File: config.mk
export PLATFORM = asap7
export DESIGN_NAME = frame_tick_rx
export DESIGN_NICKNAME = d
export VERILOG_FILES = /design/src/rtl/frame_tick_rx.sv
export SDC_FILE = /design/constraint.sdc
export NUM_CORES = 1
export LEC_CHECK = 0
export BUFFER_PORTS_ARGS = -buffer_cell BUFx2_ASAP7_75t_R
export CORE_ASPECT_RATIO = 1.1
export CORE_MARGIN = 2
export CORE_UTILIZATION = 64
export CORNER = BC
export CTS_CLUSTER_DIAMETER = 50
export DETAILED_ROUTE_END_ITERATION = 12
export PLACE_DENSITY_LB_ADDON = 0.12
export SLEW_MARGIN = 20
export SYNTH_ARGS = -nofsm -noshare
export SYNTH_HDL_FRONTEND = slang
export SYNTH_SLANG_ARGS = --single-unit
File: constraint.sdc
# times in ps, capacitances in fF
create_clock -name clk -period 920 [get_ports clk]
set_input_delay 276 -clock clk [delete_from_list [all_inputs] [get_ports clk]]
set_output_delay 276 -clock clk [all_outputs]
set_load 3 [all_outputs]
File: src/rtl/frame_tick_rx.sv
// frame_tick_rx: brings a slow free-running frame clock (e.g. ~60 Hz vsync) into the clk domain,
//   strobes once per rising edge, measures the edge-to-edge period and tracks lock/loss.
// Latency: outputs for an edge are visible after clk edge k+2, where k first samples tick_in=1.
// Backpressure: none; strobes are unconditional single-cycle pulses, consumers must sample them.
//
// Ports:
//   clk, rst      system clock, asynchronous active-high reset
//   tick_in       asynchronous slow frame clock
//   frame_pulse   one-cycle strobe per detected rising edge
//   frame_cnt     detected-edge count, wraps at 16 bits
//   period        last measured edge-to-edge interval in clk cycles
//   period_valid  one-cycle strobe when period updates
//   locked        input stable within tolerance for LOCK_COUNT consecutive periods
//   lost          sticky timeout flag, cleared by the next detected edge
module frame_tick_rx #(
  parameter int unsigned NOMINAL    = 1666666,
  parameter int unsigned TOL        = 16384,
  parameter int unsigned TIMEOUT    = 2000000,
  parameter int unsigned LOCK_COUNT = 4
) (
  input  logic        clk,
  input  logic        rst,
  input  logic        tick_in,
  output logic        frame_pulse,
  output logic [15:0] frame_cnt,
  output logic [31:0] period,
  output logic        period_valid,
  output logic        locked,
  output logic        lost
);

  localparam int unsigned       GOOD_W    = (LOCK_COUNT < 2) ? 1 : $clog2(LOCK_COUNT + 1);
  localparam logic [31:0]       CYC_LAST  = 32'(TIMEOUT - 1);
  localparam logic [31:0]       CYC_SAT   = 32'(TIMEOUT);
  localparam logic [33:0]       NOM_W     = 34'(NOMINAL);
  localparam logic [33:0]       TOL_W     = 34'(TOL);
  localparam logic [GOOD_W-1:0] GOOD_LOCK = GOOD_W'(LOCK_COUNT);

  typedef enum logic [1:0] {
    ST_IDLE,
    ST_MEASURE,
    ST_LOCKED
  } state_t;

  // Synchroniser, history and arming flops
  logic s0_q, s1_q, h_q;
  logic fill_q;
  logic armed_q, armed_d;

  // Measurement / FSM state
  state_t              state_q, state_d;
  logic [GOOD_W-1:0]   good_cnt_q, good_cnt_d;
  logic [31:0]         cyc_cnt_q, cyc_cnt_d;

  // Registered outputs
  logic                frame_pulse_q, frame_pulse_d;
  logic [15:0]         frame_cnt_q, frame_cnt_d;
  logic [31:0]         period_q, period_d;
  logic                period_valid_q, period_valid_d;
  logic                locked_q, locked_d;
  logic                lost_q, lost_d;

  logic                rise_det;
  logic [31:0]         meas;
  logic [33:0]         meas_w;
  logic                in_tol;

  always_comb begin
    // The synchroniser resets to 0, so a tick_in already high at reset release would look
    // like a rise. Edges are only accepted once a genuine low has been sampled; fill_q marks
    // that s0_q holds a real sample rather than its reset value.
    armed_d  = armed_q | (fill_q & ~s0_q);
    rise_det = s1_q & ~h_q & armed_q;

    meas   = cyc_cnt_q + 32'd1;
    meas_w = {2'b00, meas};
    // |meas - NOMINAL| <= TOL as two ordered compares in a wider width, so nothing wraps.
    in_tol = ((meas_w + TOL_W) >= NOM_W) && (meas_w <= (NOM_W + TOL_W));

    state_d        = state_q;
    good_cnt_d     = good_cnt_q;
    frame_pulse_d  = 1'b0;
    period_valid_d = 1'b0;
    frame_cnt_d    = frame_cnt_q;
    period_d       = period_q;
    lost_d         = lost_q;

    if (rise_det) begin
      cyc_cnt_d = 32'd0;
    end else if (cyc_cnt_q == CYC_SAT) begin
      cyc_cnt_d = cyc_cnt_q;
    end else begin
      cyc_cnt_d = cyc_cnt_q + 32'd1;
    end

    if (rise_det) begin
      frame_pulse_d = 1'b1;
      frame_cnt_d   = frame_cnt_q + 16'd1;
      lost_d        = 1'b0;
      case (state_q)
        ST_IDLE: begin
          // First edge only starts the measurement; there is no prior edge to measure from.
          state_d    = ST_MEASURE;
          good_cnt_d = '0;
        end
        ST_MEASURE: begin
          period_d       = meas;
          period_valid_d = 1'b1;
          if (in_tol) begin
            good_cnt_d = good_cnt_q + GOOD_W'(1);
            if ((good_cnt_q + GOOD_W'(1)) == GOOD_LOCK) begin
              state_d = ST_LOCKED;
            end
          end else begin
            good_cnt_d = '0;
          end
        end
        ST_LOCKED: begin
          period_d       = meas;
          period_valid_d = 1'b1;
          if (!in_tol) begin
            state_d    = ST_MEASURE;
            good_cnt_d = '0;
          end
        end
        default: begin
          state_d    = ST_IDLE;
          good_cnt_d = '0;
        end
      endcase
    end else if ((state_q != ST_IDLE) && (cyc_cnt_q == CYC_LAST)) begin
      // An edge in the same cycle takes the branch above, so it always beats the timeout.
      state_d    = ST_IDLE;
      lost_d     = 1'b1;
      good_cnt_d = '0;
    end

    locked_d = (state_d == ST_LOCKED);
  end

  always_ff @(posedge clk or posedge rst) begin
    if (rst) begin
      s0_q           <= 1'b0;
      s1_q           <= 1'b0;
      h_q            <= 1'b0;
      fill_q         <= 1'b0;
      armed_q        <= 1'b0;
      state_q        <= ST_IDLE;
      good_cnt_q     <= '0;
      cyc_cnt_q      <= 32'd0;
      frame_pulse_q  <= 1'b0;
      frame_cnt_q    <= 16'd0;
      period_q       <= 32'd0;
      period_valid_q <= 1'b0;
      locked_q       <= 1'b0;
      lost_q         <= 1'b0;
    end else begin
      s0_q           <= tick_in;
      s1_q           <= s0_q;
      h_q            <= s1_q;
      fill_q         <= 1'b1;
      armed_q        <= armed_d;
      state_q        <= state_d;
      good_cnt_q     <= good_cnt_d;
      cyc_cnt_q      <= cyc_cnt_d;
      frame_pulse_q  <= frame_pulse_d;
      frame_cnt_q    <= frame_cnt_d;
      period_q       <= period_d;
      period_valid_q <= period_valid_d;
      locked_q       <= locked_d;
      lost_q         <= lost_d;
    end
  end

  assign frame_pulse  = frame_pulse_q;
  assign frame_cnt    = frame_cnt_q;
  assign period       = period_q;
  assign period_valid = period_valid_q;
  assign locked       = locked_q;
  assign lost         = lost_q;

endmodule

* Word-level counts from Yosys, hierarchy flattened
Cells that the tools add are included.
W data, S select, Z words.
** Word-level totals
- Word-level logic and storage cells :: 60
- Input port bits :: 3
- Register bits after elaboration :: 94
- Memories :: 0
- Memory bits (writable) :: 0
- Memory bits (read-only) :: 0
- Bits in latches :: 0
** Cells by class
- Multipliers :: 0
- Div/mod/pow operators :: 0
- Reductions and logical operators :: 8
- $add $sub $neg :: 4
- Mux-type cells :: 18
- Shifts and indexed selects :: 0
- Equal/unequal tests :: 8
- Bitwise gates (word level) :: 6
- Magnitude comparators :: 2
** Operator list (number)
- $eq A32 B21 Y1 const B :: 2
- $mux W32 :: 2
- $add A32 B15 Y33 const B :: 1
- $ge A33 B21 Y1 const B :: 1
- $add A32 B1 Y32 const B :: 1
- $le A32 B21 Y1 const B :: 1
- $add A16 B1 Y16 const B :: 1
- $mux W3 :: 4
- $mux W2 :: 5
- $pmux W2 S3 :: 1
- $pmux W3 S2 :: 1
- $mux W1 :: 5
- $eq A2 B2 Y1 const B :: 2
- $reduce_and A2 Y1 :: 2
- $reduce_bool A2 Y1 :: 2
- $add A3 B1 Y3 const B :: 1
- $and A1 B1 Y1 :: 3
- $eq A3 B3 Y1 const B :: 1
- $ne A3 B3 Y1 const B :: 1
- $eq A2 B1 Y1 const B :: 1
- $logic_and A1 B1 Y1 :: 2
- $logic_not A2 Y1 :: 1
- $ne A2 B2 Y1 const B :: 1
- $not A1 Y1 :: 2
- 2 further kinds :: 2

* Longest topological paths before layout
Gate-level depths: netlist (run 1).
- Depth after elaboration :: 8
- Gate-level depth with buffers :: 15

* Least setup slack after synthesis (run 1)
Ideal clock, no wire load.
- Path type :: register -> register
- From :: register cyc_cnt_q[3]
- To :: register good_cnt_q[2]
- Stages on the path, launching flop included :: 14
- Setup time :: 5.2 ps
- Setup slack :: 543.8 ps
- Clock period less this slack :: 376.2 ps
- Buffers on the path :: 2
- Arrival time :: 371.0 ps
- Cells stage by stage :: DFFASRHQNx1 OR5x1 BUFx3 OR4x1 BUFx6f OA21x2 OR5x1 OR5x1 OA21x2 OR3x1 AOI211x1 NOR2x1 OA211x2 AO21x2
** Between the ends
- Longest elaborated chain between the ends :: 7
** RTL lines
- from (decl) :: RTL line 53 : logic [31:0] cyc_cnt_q, cyc_cnt_d;
- from (signal assigned) :: RTL line 165 : cyc_cnt_q <= cyc_cnt_d;
- $add A32 B1 Y32 :: RTL line 75 : meas = cyc_cnt_q + 32'd1;
- $add A32 B15 Y33 :: RTL line 78 : in_tol = ((meas_w + TOL_W) >= NOM_W) && (meas_w <= (NOM_W + TOL_W));
- $ge A33 B21 Y1 :: RTL line 78
- $logic_and A1 B1 Y1 :: RTL line 78
- $mux W3 :: RTL line 109 : if (in_tol) begin
- $pmux W3 S2 :: RTL line 100 : case (state_q)
- $mux W3 :: RTL line 96 : if (rise_det) begin
- to (signal assigned) :: RTL line 164 : good_cnt_q <= good_cnt_d;
- to (decl) :: RTL line 52 : logic [GOOD_W-1:0] good_cnt_q, good_cnt_d;
Several ways; a longest one is shown, not always the timed one.
A chain may end at the register's enable or synchronous reset.

* Worst setup path in the final report (run 1)
- From :: register cyc_cnt_q[0]
- To :: register good_cnt_q[2]
Same word-level chain as after synthesis.

==> results of run 1 <==
-- cell type report --
class | count | area [µm²]
fill | 595 | 28.4
inverter | 82 | 3.60
clock buffer | 11 | 1.33
sequential | 94 | 35.6
timing repair buffer | 55 | 4.02
clock inverter | 5 | 0.467
tie | 95 | 4.16
tap | 82 | 2.39
multi-input combinational | 315 | 33.0
-- routing by layer --
metal  track usage  wire [µm]  up-vias
M1               -          -     1882
M2           0.174        512     2798
M6               0          0        0
M3           0.161        712      308
M5          0.0164         26        0
M4          0.0235        133       36
M7               0          0        -
-- synthesized netlist by cell type, drive strengths merged (2+ instances only) --
cell type,instances
DFFASRHQN,94
INV,82
AND2,72
AO21,38
OR3,32
BUF,25
OAI21,24
XNOR2,18
AND3,13
NOR2,13
OR2,13
OR4,12
OA21,11
OR5,10
AND4,9
XOR2,9
OA211,8
NAND2,6
AND5,5
AOI21,5
AO22,3
NAND3,3
OA31,3
AO221,2
AO32,2
-- metrics by stage --
step                total power, mW  instance area [µm²]  hold WS [ps]
floorplan                     0.174                 78.6          33.1
global placement              0.183                 82.8          33.8
detailed placement            0.184                 82.8          34.3
CTS                           0.276                 84.6          34.6
global route                  0.283                 84.6          36.5
finish                        0.276                 84.6          34.8
-- placed cells by master, fill, tap and decap left out, drive strengths merged --
cell type	n
DFFASRHQN	94
AND4	9
AND5	5
OAI21	24
AO22	3
AOI21	5
OR2	13
BUF	66
AO21	38
AND2	72
AO221	2
OR3	32
OA21	11
TIEHI	95
OA31	3
INV	87
XNOR2	18
NOR2	13
NAND2	6
XOR2	9
AO211	1
AOI221	1
OA211	8
NAND3	3
OR4	12
NOR3	1
AO32	2
OR5	10
AOI211	1
AND3	13
-- state kept, by name, indices dropped and copies added (netlist names) --
register / flops
armed_q: 1
cyc_cnt_q: 32
fill_q: 1
frame_cnt: 16
frame_pulse: 1
good_cnt_q: 3
h_q: 1
locked: 1
lost: 1
period: 32
period_valid: 1
s0_q: 1
s1_q: 1
state_q: 2
-- worst max-delay path, stage by stage (launching register included) --
cell and delay (ps):
DFFASRHQNx1 66, OR5x1 57, OR3x1 44, OR3x1 57, OR3x1 40, OA211x2 31
AO32x1 22, OR3x1 21, AOI211x1 22, NOR2x1 23, OA211x2 33, AO21x2 18
-- power by group --
group	switching (mW)	internal [mW]
clock network	0.0552	0.0396
registers	0.0115	0.110
logic	0.0321	0.0271
total	0.0988	0.177
-- worst paths after layout --
path | cells past startpoint | endpoint
worst max-delay path | 11 | good_cnt_q[2]
worst min-delay path | 1 | h_q
worst max register to register | 11 | good_cnt_q[2]
worst min register to register | 1 | h_q
max in group asynchronous | 3 | cyc_cnt_q[14]
min in group asynchronous | 2 | cyc_cnt_q[30]
-- cell families after synthesis --
group	Yosys count	synth area share
buffers and inverters	107	0.0781
xor gates and xnor gates	27	0.0582
and+or+nand+nor	189	0.237
other	1	0.000587
AOI/OAI and AO/OA	99	0.147
DFF	94	0.479
==> run summary, run 1 <==
The run gives 4.11 ps as the worst clock skew. The total count of max-transition violations in the final report was 0; the post-placement setup slack was 483 ps. In this run, post-CTS hold repair placed 0 buffers.

The post-detailed-placement half-perimeter wirelength was 1040 µm; the die height was 15.3 µm. Subtracting the final worst setup slack from the clock period gives 444 ps. The first detailed-routing pass took 4 iterations.

Setup violations remaining at the end of the flow were counted as 0. The worst-case IR drop observed on VDD is 1.52 mV. No sink is reached through more buffers than the 2 on the longest clock path. The global route total overflow is 0. The fmax was 2250 MHz; the area of the die was 219 µm². At the later pin of the worst-skew pair, clock insertion delay measures 50 ps. After the flow finishes, the layout carries non-filler instances totaling 739. The average instance in the mapped netlist occupies 0.144 µm². Counting every sink on the clock net gives 94. The normalized max-slew margin is 0.463.

The area added between synthesis and finish was 13.6%. For this design the top-level I/O count stands at 55. The count of warnings emitted by yosys was 1.

The utilization after layout was 0.748; the final net count was 655. The fraction of the cycle the final worst path needs was 0.483; the async set-reset flop share out of synthesis was 1.00. The synthesized netlist contains 36 unique library cells. From left edge to right edge, the die measures 14.3 µm.

The smallest setup slack after layout came out at 476 ps. Summed over all cells, the static leakage comes to 43.1 nW. In this run the most critical hold path is launched from s1_q. The overall track demand over capacity in global routing is 0.0770, and the actual transition at the worst max-transition pin is 172 ps. The detailed-route vias per instance is 6.80. The sort of element at the end of the critical path is a flop.

The count of buffers added by post-CTS timing repair for setup was 0. The congestion estimate from routability-driven global placement came to 0.597. Entering global routing, the biggest net connects 55 pins. Once detail routing completed, the nets flagged for antenna violations numbered 0. The share of the synthesized area in the top cell type came out at 0.479. The number of antenna repair diodes was 0. The worst hold-check path type is flop to flop. The tools report the starting density of the core as 0.659.

Sorting the synthesized cells by area gives the leading types as DFFASRHQNx1, AND2x2, INVx1, AO21x1, XNOR2x2. The number of global-route vias before repair was 4599; the arrival time of data at the critical path endpoint was 489 ps. The run gives 2240 µm as the global-route wire length before repair. At the worst endpoint, the required time is 965 ps. The clock transition at the registers of the reported paths works out to 23 ps. The critical path start-end classification is flop to flop. Dividing the detail-routed wire length by the instance count gives 1.87 µm. In this run the standard cell core region covers 113 µm². Of all nets on the critical path, the largest fanout is 12. The DRC marker count from the first detailed-route iteration is 171, and the total number of placement rows is 41. In this run the number of H-tree levels came out at 3. The run gives 517 as the gate count after technology mapping.

The largest total area in the synthesized netlist belongs to DFFASRHQNx1. The root buffer selected by CTS is BUFx4. TritonCTS built the clock tree. Setup repair after global routing left no endpoint under its margin. The tools report the origin of the worst setup path as cyc_cnt_q[0]. The share of final-layout standard cells stronger than drive strength 1 is 0.318. The total of max-cap violations was 0; the number of endpoints with negative hold slack in the final report was 0.

After clock tree synthesis, the repair step resized 0 gates. The worst reg2reg path startpoint is cyc_cnt_q[0]. Most common flop cell mapped by yosys: DFFASRHQNx1.

Including well taps, the total number of placed cells is 723. The sequential share of the synthesized area was 0.479. Summing every instance area after synthesis gives 74.5 µm². For this design the ratio of total power to cell area is 3260 mW/mm².

The routed wire length is 1390 µm, and the clock buffer count from CTS is 9. STA classifies the critical path startpoint as a flop. In the routed design, unresolved DRC markers number 0.

The total of buffers placed on input and output ports came out at 54. Synthesis inferred 94 register bits. The run gives 0 ps as the aggregate negative setup slack. Summing over every cut layer, the via total after detailed routing is 5024.

The run finished with clean final reports. The tools report the flop-to-flop setup slack as 476 ps.
(Power assumes the default switching activity.)
==> inputs of run 2 (changes only) <==
CORE_UTILIZATION = 54   (was 64)
clock period = 394 ps   (was 920 ps; I/O delays follow)
==> run summary, run 2 (synthesized netlist as in run 1, its figures left out) <==
The run finished with clean final reports. The worst clock skew came out at 3.88 ps (was 4.11 ps). For the worst-case clock buffer depth, the log shows 2 (unchanged). The critical path required time was 429 ps (was 965 ps).

For the arrival time of data at the critical path endpoint, the log shows 408 ps (was 489 ps). The logs give 0 (unchanged) for the count of buffers added by post-CTS timing repair for setup and 0 (unchanged) for the quantity of gates resized following cts. The count of cells along the worst hold path works out to 1 (unchanged). The area of the die is 248 µm² (was 219 µm²), and the fmax is 2690 MHz (was 2250 MHz). Total power density per cell area: 7390 mW/mm² (was 3260 mW/mm²). The maximum vdd drop came out at 2.97 mV (was 1.52 mV).

The post-placement cell count came out at 751 (was 723). The overall power of the completed layout was 639 µW (was 276 µW); the clock transition at the registers of the reported paths was 20 ps (was 23 ps). The global route total overflow came out at 0 (unchanged). For the count of nets left with antenna violations after detail routing, the log shows 0 (unchanged).

The total clock sinks was 94 (unchanged). The final cell count without fillers is 767 (was 739), and the total iterations of the first detailed-routing run is 4 (unchanged). The post-route DRC violation count is 0 (unchanged), and the die height is 16.3 µm (was 15.3 µm). Share of final-layout standard cells stronger than drive strength 1: 0.338 (was 0.318). The actual transition at the worst max-transition pin was 131 ps (was 172 ps). The overall die width is 15.2 µm (was 14.3 µm), and the placer's final routability congestion estimate is 0.592 (was 0.597).

The sort of element at the start of the critical path was a flop (unchanged). The most common library cell in the layout ignoring fill and taps was TIEHIx1 (unchanged). The worst hold-check path type was flop to flop (unchanged). The run gives 5006 (was 5024) as the number of vias after detailed routing. The area added between synthesis and finish is 16.2% (was 13.6%).

The number of failing setup endpoints in the final timing report was 0 (unchanged); the DRC marker count from the first detailed-route iteration was 172 (was 171). The tools report the clock buffer count from CTS as 9 (unchanged). The flop-to-flop setup slack is 22 ps (was 476 ps).

Leading cell types in the layout, fill and taps excluded: TIEHIx1, DFFASRHQNx1, INVx1, AND2x2, BUFx2 (unchanged). The later-pin clock latency in the skew report was 49 ps (was 50 ps); the I/O pin count was 55 (unchanged). The global-route wire length before repair is 2280 µm (was 2240 µm), and the placeable core region is 135 µm² (was 113 µm²). The fraction of the cycle the final worst path needs works out to 0.945 (was 0.483).

The run gives 0 (unchanged) as the hold buffer count at CTS. The worst reg2reg path startpoint was cyc_cnt_q[11] (was cyc_cnt_q[0]). Shortest period the worst path allows: 372 ps (was 444 ps). The critical path start-end classification is flop to flop (unchanged). The total count of max-transition violations in the final report is 0 (unchanged), and the normalized max-slew margin is 0.590 (was 0.463). The worst hold-check slack was 34.8 ps (about the same). The count of cells along the worst register-to-register path was 11 (unchanged); the post-detailed-placement half-perimeter wirelength was 1060 µm (was 1040 µm). The final net count is 675 (was 655). The run gives 0 (unchanged) as the total of max-cap violations. The per-cell routed wire length was 1.80 µm (was 1.87 µm). Setup repair after global routing left no endpoint under its margin. The sort of element at the end of the critical path is a flop (unchanged). The total number of placement rows is 45 (was 41), and the detailed-route vias per instance is 6.53 (was 6.80).

End point of the most critical hold path: h_q (unchanged). The area after detailed placement is 84.9 µm² (was 82.8 µm²), and the number of global-route vias before repair is 4713 (was 4599). For the number of endpoints with negative hold slack in the final report, the log shows 0 (unchanged). The root buffer selected by CTS is BUFx4 (unchanged). The leakage power was 45.6 nW (was 43.1 nW); the biggest fanout along the worst timing path was 12 (unchanged). The logs give 86.5 µm² (was 84.6 µm²) for the final instance area and 49 (was 55) for the maximum number of pins on one net before global-route repair.

The total of buffers placed on input and output ports was 54 (unchanged); the number of antenna repair diodes was 0 (unchanged). The run gives 1380 µm (was 1390 µm) as the routed wire length. The level count of the clock H-tree was 3 (unchanged); the starting density of the core was 0.551 (was 0.659).

The logs give 0 ps (unchanged) for the aggregate negative setup slack and 0.0697 (was 0.0770) for the overall track demand over capacity in global routing. The tools report the startpoint of the worst hold path as s1_q (unchanged). TritonCTS built the clock tree.

Endpoint of the most critical register-to-register path: locked (was good_cnt_q[2]).
-- run 2: how the worst max path moves through the flow --
| stage | slack [ps] | end | startpoint | cells past startpoint |
|---|---|---|---|---|
| after floorplan | 18 | good_cnt_q[2] | cyc_cnt_q[3] | 13 |
| after global placement | 35 | locked | cyc_cnt_q[11] | 11 |
| after detailed placement | 30 | locked | cyc_cnt_q[11] | 12 |
| after CTS | 26 | locked | cyc_cnt_q[11] | 12 |
| after global routing | 16 | good_cnt_q[2] | cyc_cnt_q[11] | 11 |
| final | 22 | locked | cyc_cnt_q[11] | 11 |
-- run 2: power breakdown --
part	internal, mW	leakage [nW]	total [mW]	switching (mW)
combinational	0.0728	34.7	0.160	0.0873
sequential	0.258	9.70	0.274	0.0162
clock	0.0882	1.23	0.205	0.117
-- run 2: metal layers --
metal	routed length (µm)	vias to the layer above	track usage	part of all wire
M1	-	1922	-	-
M2	555	2806	0.158	0.40
M5	35	0	0.0206	0.025
M6	0	0	0	0
M4	93	42	0.0193	0.067
M3	695	236	0.142	0.50
M7	0	-	0	0
-- run 2: critical path: stages (launching register included) --
cell	delay (ps)
DFFASRHQNx1	51
OR2x2	26
OR5x1	51
OR2x6	30
OR3x1	33
XNOR2x2	26
OR5x1	32
OR4x1	37
OR4x1	29
OA21x2	17
AND3x2	15
AOI21x1	9
-- run 2: final cells by class --
class                   instances  area [µm²]
tie cells                      95        4.16
inverters                      82        3.60
flip-flops and latches         94        35.6
well taps                      90        2.62
clock inverters                 2       0.190
fillers                       749        48.7
multi-input cells             315        33.0
clock buffers                  14        1.44
repair buffers                 75        5.89
-- run 2: per-stage QoR --
| step | util | setup slack (ps) |
|---|---|---|
| after floorplan | - | 17.8 |
| after global placement | 0.628 | 34.5 |
| after detailed placement | 0.628 | 30.0 |
| after CTS | 0.640 | 26.4 |
| after global routing | 0.640 | 15.5 |
| final | 0.640 | 21.7 |
==> inputs of run 3 (changes only) <==
CORE_MARGIN = 1   (was 2)
==> run summary, run 3 (synthesized netlist as in run 1, its figures left out) <==
The run gives 0.178 (was 0.142) as the M3 global-route usage. The area of the die is 189 µm² (was 248 µm²). The tools report the overall track demand over capacity in global routing as 0.0898 (was 0.0697). The leakage power was 45.7 nW (was 45.6 nW).

The maximum single-stage delay on the critical path is 51 ps (about the same). The total of buffers placed on input and output ports is 54 (unchanged). Quantity of gates resized following cts: 0 (unchanged).

The tools report the number of global-route vias before repair as 4689 (was 4713). The tools report the number of endpoints with negative hold slack in the final report as 0 (unchanged). DRC marker count from the first detailed-route iteration: 150 (was 172). The worst hold-check path type is flop to flop (unchanged).

The I/O pin count came out at 55 (unchanged). The aggregate negative setup slack is 0 ps (unchanged), and the per-cell routed wire length is 1.76 µm (was 1.80 µm). The fmax is 2700 MHz (was 2690 MHz), and the part of the total power dissipated in the clock network is 0.339 (was 0.321). The final net count is 675 (unchanged), and the switching share of total power is 0.326 (was 0.345). The global-route wire length before repair was 2220 µm (was 2280 µm). The most congested layer reported by global routing was M2 (unchanged). The number of failing setup endpoints in the final timing report came out at 0 (unchanged). The sort of element at the start of the critical path was a flop (unchanged).

Most common library cell in the layout ignoring fill and taps: TIEHIx1 (unchanged). The later-pin clock latency in the skew report came out at 49 ps (about the same). The count of buffers added by post-CTS timing repair for setup came out at 0 (unchanged).

The number of vias after detailed routing is 5077 (was 5006), and the combinational share of power is 0.243 (was 0.251). The sort of element at the end of the critical path is a flop (unchanged). The area added between synthesis and finish was 16.2% (about the same); the post-detailed-placement half-perimeter wirelength was 1020 µm (was 1060 µm). The maximum vdd drop is 3.50 mV (was 2.97 mV), and the post-route DRC violation count is 0 (unchanged).

The critical path required time came out at 429 ps (about the same). For the arrival time of data at the critical path endpoint, the log shows 405 ps (was 408 ps). The run gives 47 (was 49) as the maximum number of pins on one net before global-route repair.

The clock transition at the registers of the reported paths is 19 ps (was 20 ps), and the share of final-layout standard cells stronger than drive strength 1 is 0.335 (was 0.338). The global route total overflow was 0 (unchanged); the starting density of the core was 0.551 (unchanged). Combined area of the multi-input logic cells: 33.0 µm² (unchanged). The worst hold-check slack came out at 34.3 ps (was 34.8 ps).

The internal power component is 442 µW (was 419 µW). The clock buffer count from CTS was 9 (unchanged); the die height was 14.3 µm (was 16.3 µm). The placer's final routability congestion estimate was 0.579 (was 0.592); the M4 global-route usage was 0.0190 (was 0.0193).

The shortest period the worst path allows came out at 370 ps (was 372 ps). The worst clock skew was 4.24 ps (was 3.88 ps). The total number of placement rows came out at 45 (unchanged).

The tools report the worst-case clock buffer depth as 2 (unchanged). The critical path start-end classification was flop to flop (unchanged). For the hold buffer count at CTS, the log shows 0 (unchanged). TritonCTS built the clock tree.

The level count of the clock H-tree came out at 3 (unchanged). The logs give 0.210 (was 0.158) for the M2 track demand over resource and 0 (unchanged) for the total count of max-transition violations in the final report. The logs give 23.9 ps (was 21.7 ps) for the smallest setup slack after layout and 1340 µm (was 1380 µm) for the routed wire length.

The logs give 0.418 (was 0.429) for the power share of the sequential group and 4 (unchanged) for the total iterations of the first detailed-routing run. The cell with the largest stage delay on the worst path was OR5x1 (unchanged). The run gives 135 µm² (unchanged) as the placeable core region. The flow ran to the end, and the final reports show no timing, DRC or antenna violations.

The post-placement setup slack was 28.6 ps (was 30.0 ps); the actual transition at the worst max-transition pin was 125 ps (was 131 ps). For the number of fill cells, the log shows 745 (was 749). The number of antenna repair diodes came out at 0 (unchanged). The total of max-cap violations was 0 (unchanged); the normalized max-slew margin was 0.610 (was 0.590). The run gives 214 µW (was 220 µW) as the power dissipated by switching net loads. Leading cell types in the layout, fill and taps excluded: TIEHIx1, DFFASRHQNx1, INVx1, AND2x2, BUFx2 (unchanged).

The detailed-route vias per instance is 6.65 (was 6.53). The tools report the root buffer selected by CTS as BUFx4 (unchanged). The run gives 94 (unchanged) as the total clock sinks. CP Cell Sequence: OR2x2 > OR5x1 > OR2x6 > OR3x1 > XNOR2x2 > OR5x1 > OR4x1 > OR4x1 > OA21x2 > AND3x2 > AOI21x1 (unchanged). The total power density per cell area works out to 7580 mW/mm² (was 7390 mW/mm²).

The overall die width works out to 13.2 µm (was 15.2 µm). The fraction of the cycle the final worst path needs is 0.939 (was 0.945). The sequential cell area was 35.6 µm² (unchanged); the count of nets left with antenna violations after detail routing was 0 (unchanged). The biggest fanout along the worst timing path works out to 12 (unchanged). Setup repair after global routing left no endpoint under its margin.
run 3: cell count changes in the layout (fill, tap and decap cells not counted):
cell    before  now
BUFx6f       2    1
BUFx12       1    2
INVx4        1    0
BUFx2       58   54
BUFx8        0    2
BUFx3       19   20
INVx5        1    0
run 3: through the flow:
| step | util | cell area, µm² | total power, mW | instances |
|---|---|---|---|---|
| floorplan | - | 78.6 | 0.406 | 611 |
| global placement | 0.628 | 84.8 | 0.438 | 751 |
| detailed placement | 0.628 | 84.8 | 0.440 | 751 |
| CTS | 0.640 | 86.5 | 0.659 | 764 |
| global route | 0.640 | 86.5 | 0.679 | 764 |
| finish | 0.640 | 86.5 | 0.656 | 764 |
run 3: layer usage:
metal	routed length, µm	share of wire	vias up
M7	0	0	-
M6	0	0	0
M5	44	0.033	0
M4	92	0.068	46
M3	679	0.51	277
M2	528	0.39	2835
M1	-	-	1919
run 3: worst paths after layout:
check / from / to / slack, ps / cells after the start
worst max-delay path: cyc_cnt_q[11] / locked / 24 / 11
max in group asynchronous: rst / period[18] / 249 / 3
worst max register to register: cyc_cnt_q[11] / locked / 24 / 11
min in group asynchronous: rst / frame_cnt[4] / 75 / 2
worst min register to register: s1_q / h_q / 34 / 1
worst min-delay path: s1_q / h_q / 34 / 1
run 3: power by group through the flow:
stage                     combinational (mW)  clock, mW  sequential [mW]
after CTS                              0.160      0.225            0.274
after floorplan                        0.120          0            0.286
after detailed placement               0.159          0            0.281
after global placement                 0.157          0            0.281
after global routing                   0.167      0.236            0.275
final                                  0.159      0.223            0.274
run 3: final cells by class:
type | count | share of cell area
clock buffers | 13 | 0.0200
inverters | 82 | 0.0416
multi-input cells | 315 | 0.381
flip-flops and latches | 94 | 0.412
well taps | 90 | 0.0303
tie cells | 95 | 0.0480
repair buffers | 75 | 0.0674
run 3: worst max-delay path, delay by kind of cell (launching register included):
| family | cells | cell delay [ps] |
|---|---|---|
| and+or+nand+nor | 8 | 251 |
| xor gates and xnor gates | 1 | 26 |
| DFF | 1 | 50 |
| AOI/OAI and AO/OA | 2 | 26 |
